<file path="config.mk">
export PLATFORM = asap7
export DESIGN_NAME = perlin_scan_driver
export DESIGN_NICKNAME = d
export VERILOG_FILES = /design/src/rtl/perlin_scan_driver.sv
export SDC_FILE = /design/constraint.sdc
export NUM_CORES = 1
export LEC_CHECK = 0
export ABC_CLOCK_PERIOD_IN_PS = 720
export BUFFER_PORTS_ARGS = -buffer_cell BUFx4_ASAP7_75t_R
export CORE_UTILIZATION = 55
export CORNER = WC
export DETAILED_ROUTE_END_ITERATION = 8
export PLACE_DENSITY = 0.81
export RECOVER_POWER = 100
export SLEW_MARGIN = 20
export SYNTH_ARGS = -nofsm -noshare
export SYNTH_HDL_FRONTEND = slang
export SYNTH_SLANG_ARGS = --single-unit
</file>
<file path="constraint.sdc">
# times in ps, capacitances in fF
create_clock -name clk -period 720 [get_ports clk]
set_input_delay 108 -clock clk [delete_from_list [all_inputs] [get_ports clk]]
set_output_delay 108 -clock clk [all_outputs]
set_load 1 [all_outputs]
</file>
<file path="src/rtl/perlin_scan_driver.sv">
// rtl/perlin_scan_driver.sv - VGA raster counters, frame time and aligned sync for the Perlin pixel path
//
// Generates x/y raster coordinates and the per-frame animation time t that
// feed the noise generator, plus hsync/vsync/display_on lined up with the
// generator's registered noise output.
//
// Ports:
//   clk          in   1   pixel clock
//   rst          in   1   asynchronous reset, active-high
//   speed        in   4   amount added to t on each frame wrap
//   x            out  10  horizontal counter, 0..H_TOTAL-1
//   y            out  10  vertical counter, 0..V_TOTAL-1
//   t            out  16  frame time accumulator (wraps mod 2^16)
//   frame_start  out  1   x==0 && y==0, undelayed
//   hsync        out  1   horizontal sync, active-low, aligned to noise
//   vsync        out  1   vertical sync, active-low, aligned to noise
//   display_on   out  1   visible-area flag, aligned to noise
//
// Build option: PERLIN_SCAN_DELAY_EN
//   defined   - sync/display flags pass through a PIPE_DELAY-stage delay line
//   undefined - sync/display flags are the raw counter decode, no delay

module perlin_scan_driver #(
  parameter int H_DISPLAY  = 640,
  parameter int H_FRONT    = 16,
  parameter int H_SYNC     = 96,
  parameter int H_BACK     = 48,
  parameter int V_DISPLAY  = 480,
  parameter int V_FRONT    = 10,
  parameter int V_SYNC     = 2,
  parameter int V_BACK     = 33,
  parameter int PIPE_DELAY = 2
) (
  input  logic        clk,
  input  logic        rst,
  input  logic [3:0]  speed,
  output logic [9:0]  x,
  output logic [9:0]  y,
  output logic [15:0] t,
  output logic        frame_start,
  output logic        hsync,
  output logic        vsync,
  output logic        display_on
);

  localparam int H_TOTAL = H_DISPLAY + H_FRONT + H_SYNC + H_BACK;
  localparam int V_TOTAL = V_DISPLAY + V_FRONT + V_SYNC + V_BACK;

  localparam logic [9:0] X_LAST   = 10'(H_TOTAL - 1);
  localparam logic [9:0] Y_LAST   = 10'(V_TOTAL - 1);
  localparam logic [9:0] X_VIS    = 10'(H_DISPLAY);
  localparam logic [9:0] Y_VIS    = 10'(V_DISPLAY);
  localparam logic [9:0] HS_START = 10'(H_DISPLAY + H_FRONT);
  localparam logic [9:0] HS_END   = 10'(H_DISPLAY + H_FRONT + H_SYNC);
  localparam logic [9:0] VS_START = 10'(V_DISPLAY + V_FRONT);
  localparam logic [9:0] VS_END   = 10'(V_DISPLAY + V_FRONT + V_SYNC);

`ifdef PERLIN_SCAN_DELAY_EN
  localparam int DELAY = PIPE_DELAY;
`else
  // Without the delay line the flags are combinational; PIPE_DELAY has no effect.
  localparam int DELAY = PIPE_DELAY * 0;
`endif

  // Sync/display flags packed as {hs, vs, de}; reset value of each delay stage.
  localparam logic [2:0] FLAGS_RESET = 3'b110;

  logic [9:0]  x_q, x_d;
  logic [9:0]  y_q, y_d;
  logic [15:0] t_q, t_d;

  logic        hs_raw;
  logic        vs_raw;
  logic        de_raw;
  logic [2:0]  flags_raw;

  // Line wrap and frame wrap resolve in one step, so y never shows V_TOTAL.
  always_comb begin
    x_d = x_q + 10'd1;
    y_d = y_q;
    t_d = t_q;
    if (x_q == X_LAST) begin
      x_d = 10'd0;
      if (y_q == Y_LAST) begin
        y_d = 10'd0;
        // speed only matters on this edge; it is ignored the rest of the frame
        t_d = t_q + {12'd0, speed};
      end else begin
        y_d = y_q + 10'd1;
      end
    end
  end

  always_ff @(posedge clk or posedge rst) begin
    if (rst) begin
      x_q <= 10'd0;
      y_q <= 10'd0;
      t_q <= 16'd0;
    end else begin
      x_q <= x_d;
      y_q <= y_d;
      t_q <= t_d;
    end
  end

  assign x           = x_q;
  assign y           = y_q;
  assign t           = t_q;
  assign frame_start = (x_q == 10'd0) && (y_q == 10'd0);

  assign hs_raw    = ~((x_q >= HS_START) && (x_q < HS_END));
  assign vs_raw    = ~((y_q >= VS_START) && (y_q < VS_END));
  assign de_raw    = (x_q < X_VIS) && (y_q < Y_VIS);
  assign flags_raw = {hs_raw, vs_raw, de_raw};

  if (DELAY == 0) begin : g_direct
    assign {hsync, vsync, display_on} = flags_raw;
  end else begin : g_delay
    // Stage 0 holds the newest sample; the last stage drives the outputs.
    logic [2:0] pipe_q [DELAY];

    always_ff @(posedge clk or posedge rst) begin
      if (rst) begin
        for (int i = 0; i < DELAY; i++) begin
          pipe_q[i] <= FLAGS_RESET;
        end
      end else begin
        pipe_q[0] <= flags_raw;
        for (int i = 1; i < DELAY; i++) begin
          pipe_q[i] <= pipe_q[i-1];
        end
      end
    end

    assign {hsync, vsync, display_on} = pipe_q[DELAY-1];
  end

endmodule

</file>
==> impl_metrics.env <==
export IMPL_grt_pass1_vias=1989
export IMPL_nets=293
export IMPL_cp_required_ps=770
export IMPL_post_cts_repair_setup_buffers=0
export IMPL_start_util_pct=57.2
export IMPL_rows=26
export IMPL_fp_dieW_um=9.27
export IMPL_tightest_slew_ps=123
export IMPL_diodes=0
export IMPL_startpoint_type="register"
export IMPL_globalRouteOverflowTotal=0
export IMPL_report_final_slew_viol_count=0
export IMPL_holdBufCountCts=0
export IMPL_tns_ps=0
export IMPL_ir_drop_mv=0.650
export IMPL_crit_fanout=9
export IMPL_ys_flop_type="DFFASRHQNx1"
export IMPL_cp_startpoint="x[0]"
export IMPL_netlist_area_leader_share_pct=46.9
export IMPL_ant_nets=0
export IMPL_grt_start_max_net_pins=37
export IMPL_routabilityCongestion=0.513
export IMPL_avgRoutedWirePerCell_um=1.50
export IMPL_dp_hpwl_um=397
export IMPL_area_growth_pct=27.8
export IMPL_ff2ff_setup_slack_ps=78
export IMPL_fin_skew_ps=8.43
export IMPL_powerDensity_nw_per_um2=1800
export IMPL_core_um2=50.8
export IMPL_cp_common_cell="OR5x1"
export IMPL_path_class="reg2reg"
export IMPL_status="completed"
export IMPL_routed_wl_um=510
export IMPL_cp_arrival_ps=692
export IMPL_hold_viol_final=0
export IMPL_grt_pass1_wl_um=855
export IMPL_setup_slack_ps=78.3
export IMPL_setup_viol=0
export IMPL_netlist_area_um2=29.1
export IMPL_numCtsBuffers=5
export IMPL_root_buffer="BUFx2"
export IMPL_period_share_pct=89.1
export IMPL_clockBufferDepth=2
export IMPL_r2r_end="t[15]"
export IMPL_yosysWarningCount=1
export IMPL_cts_resized=0
export IMPL_rr_worst_depth=6
export IMPL_grt_use_total_pct=7.55
export IMPL_rsz0062_at_grt="no"
export IMPL_path_clk_slew_ps=51
export IMPL_vias=2052
export IMPL_drc_errors=0
export IMPL_async_flop_share_pct=100
export IMPL_timing_rr_start="x[0]"
export IMPL_layout_min_cycle_time_ps=642
export IMPL_io_buffers=45
export IMPL_syn_avg_cell_area_um2=0.144
export IMPL_min_path_type="in2async"
export IMPL_design_die_area_um2=85.9
export IMPL_drv_cap=0
export IMPL_worst_setup_path_end_kind="register"
export IMPL_place_ws_ps=86.1
export IMPL_die_h_um=9.27
export IMPL_synthTopCellsByArea="DFFASRHQNx1 47%, XNOR2x2 12%, INVx1 6.3%, OR3x1 5.1%, AND2x2 3.0%"
export IMPL_clk_latency_ps=77
export IMPL_critPathMaxStageDelay_ps=126
export IMPL_path_cells="OR5x1 -> OR5x1 -> OR5x1 -> OR3x1 -> OR4x1 -> XNOR2x2"
export IMPL_fmax_ghz=1.56
export IMPL_endpoint="t[15]"
export IMPL_netlist_instances=202
export IMPL_yosysTopAreaCell="DFFASRHQNx1"
export IMPL_synth_seq_cells=36
export IMPL_htree_levels=2
export IMPL_slowest_stage="DFFASRHQNx1"
export IMPL_drive_gt1_share_pct=33.8
export IMPL_synth_cell_types=26
export IMPL_cts_tree="done"
export IMPL_ys_seq_area_share_pct=46.9
export IMPL_drt_iter0_drc=54
export IMPL_dr_pass1_iters=2
export IMPL_slew_limit_headroom_pct=61.6
export IMPL_clock_sinks=36
export IMPL_yosysMostFrequentCell="INVx1"
export IMPL_synthTopCellsByCount="42 x INVx1, 36 x DFFASRHQNx1, 21 x XNOR2x2"
export IMPL_ios=46
export IMPL_power_uw=66.9
export IMPL_leakagePower_nw=447
export IMPL_vias_per_cell=6.05
[cells by family after synthesis]
| kind of cell | synth area share (%) |
|---|---|
| other | 0.150 |
| xor gates and xnor gates | 13.3 |
| buffers and inverters | 7.92 |
| adders and majority gates | 1.60 |
| DFF | 46.9 |
| AOI/OAI and AO/OA | 7.82 |
| and+or+nand+nor | 22.3 |
[cells in the final DEF, fill, tap and decap left out, types with 4 or more instances in the layout]
cell type / count
OAI21x1: 6
NOR2x1: 5
NAND2x1: 5
OR3x1: 17
OR4x1: 8
BUFx4: 45
AOI21x1: 4
AO21x1: 7
TIEHIx1: 36
INVx1: 42
DFFASRHQNx1: 36
AND2x2: 10
BUFx2: 10
XNOR2x2: 21
OR5x1: 6
OR2x2: 4
AND3x1: 9
[flip-flops by register name, summed over array words and instances, names as in the netlist]
register	flops
t	16
y	10
x	10
[worst max-delay path, delay by kind of cell, from the launching register on]
| kind | cells | cell delay [ps] |
|---|---|---|
| and+or+nand+nor | 5 | 444 |
| DFF | 1 | 126 |
| xor gates and xnor gates | 1 | 45 |
[worst min path at each step]
stage | endpoint | cells after the start
4_1_cts | t[1] | 3
5_1_grt | t[2] | 2
2_1_floorplan | x[0] | 0
3_5_place_dp | x[0] | 0
3_3_place_gp | x[0] | 0
6_report | t[2] | 2
[routing by layer]
layer	global-route usage, %	wire (µm)	vias up	part of all wire (%)
M1	-	-	782	-
M2	15.7	180	1110	35
M3	15.3	256	128	50
M4	2.93	52	32	10
M5	2.91	21	0	4.1
M6	0	0	0	0
M7	0	0	-	0
[area by class of cell]
type / count / area (µm²)
Inverter: 42 / 1.84
Tie cell: 36 / 1.57
Timing Repair Buffer: 48 / 4.81
Tap cell: 52 / 1.52
Multi-Input combinational cell: 117 / 13.1
Fill cell: 287 / 13.6
Clock buffer: 8 / 0.685
Sequential cell: 36 / 13.6
[metrics by stage]
step	std cells	util [%]	hold slack, ps	area, µm²
2_1_floorplan	237	-	87.2	30.6
3_3_place_gp	329	71.5	91.0	36.3
3_5_place_dp	329	71.5	94.1	36.3
4_1_cts	337	72.9	84.0	37.0
5_1_grt	339	73.1	45.4	37.1
6_report	339	73.1	48.4	37.1
[power breakdown]
part           internal [mW]  leakage [nW]  switching, mW
Clock                 0.0113          9.90         0.0141
Combinational        0.00383           355        0.00422
Sequential            0.0323          82.2       0.000784
Total                 0.0474           447         0.0191
Power figures use the tool's default switching activity.
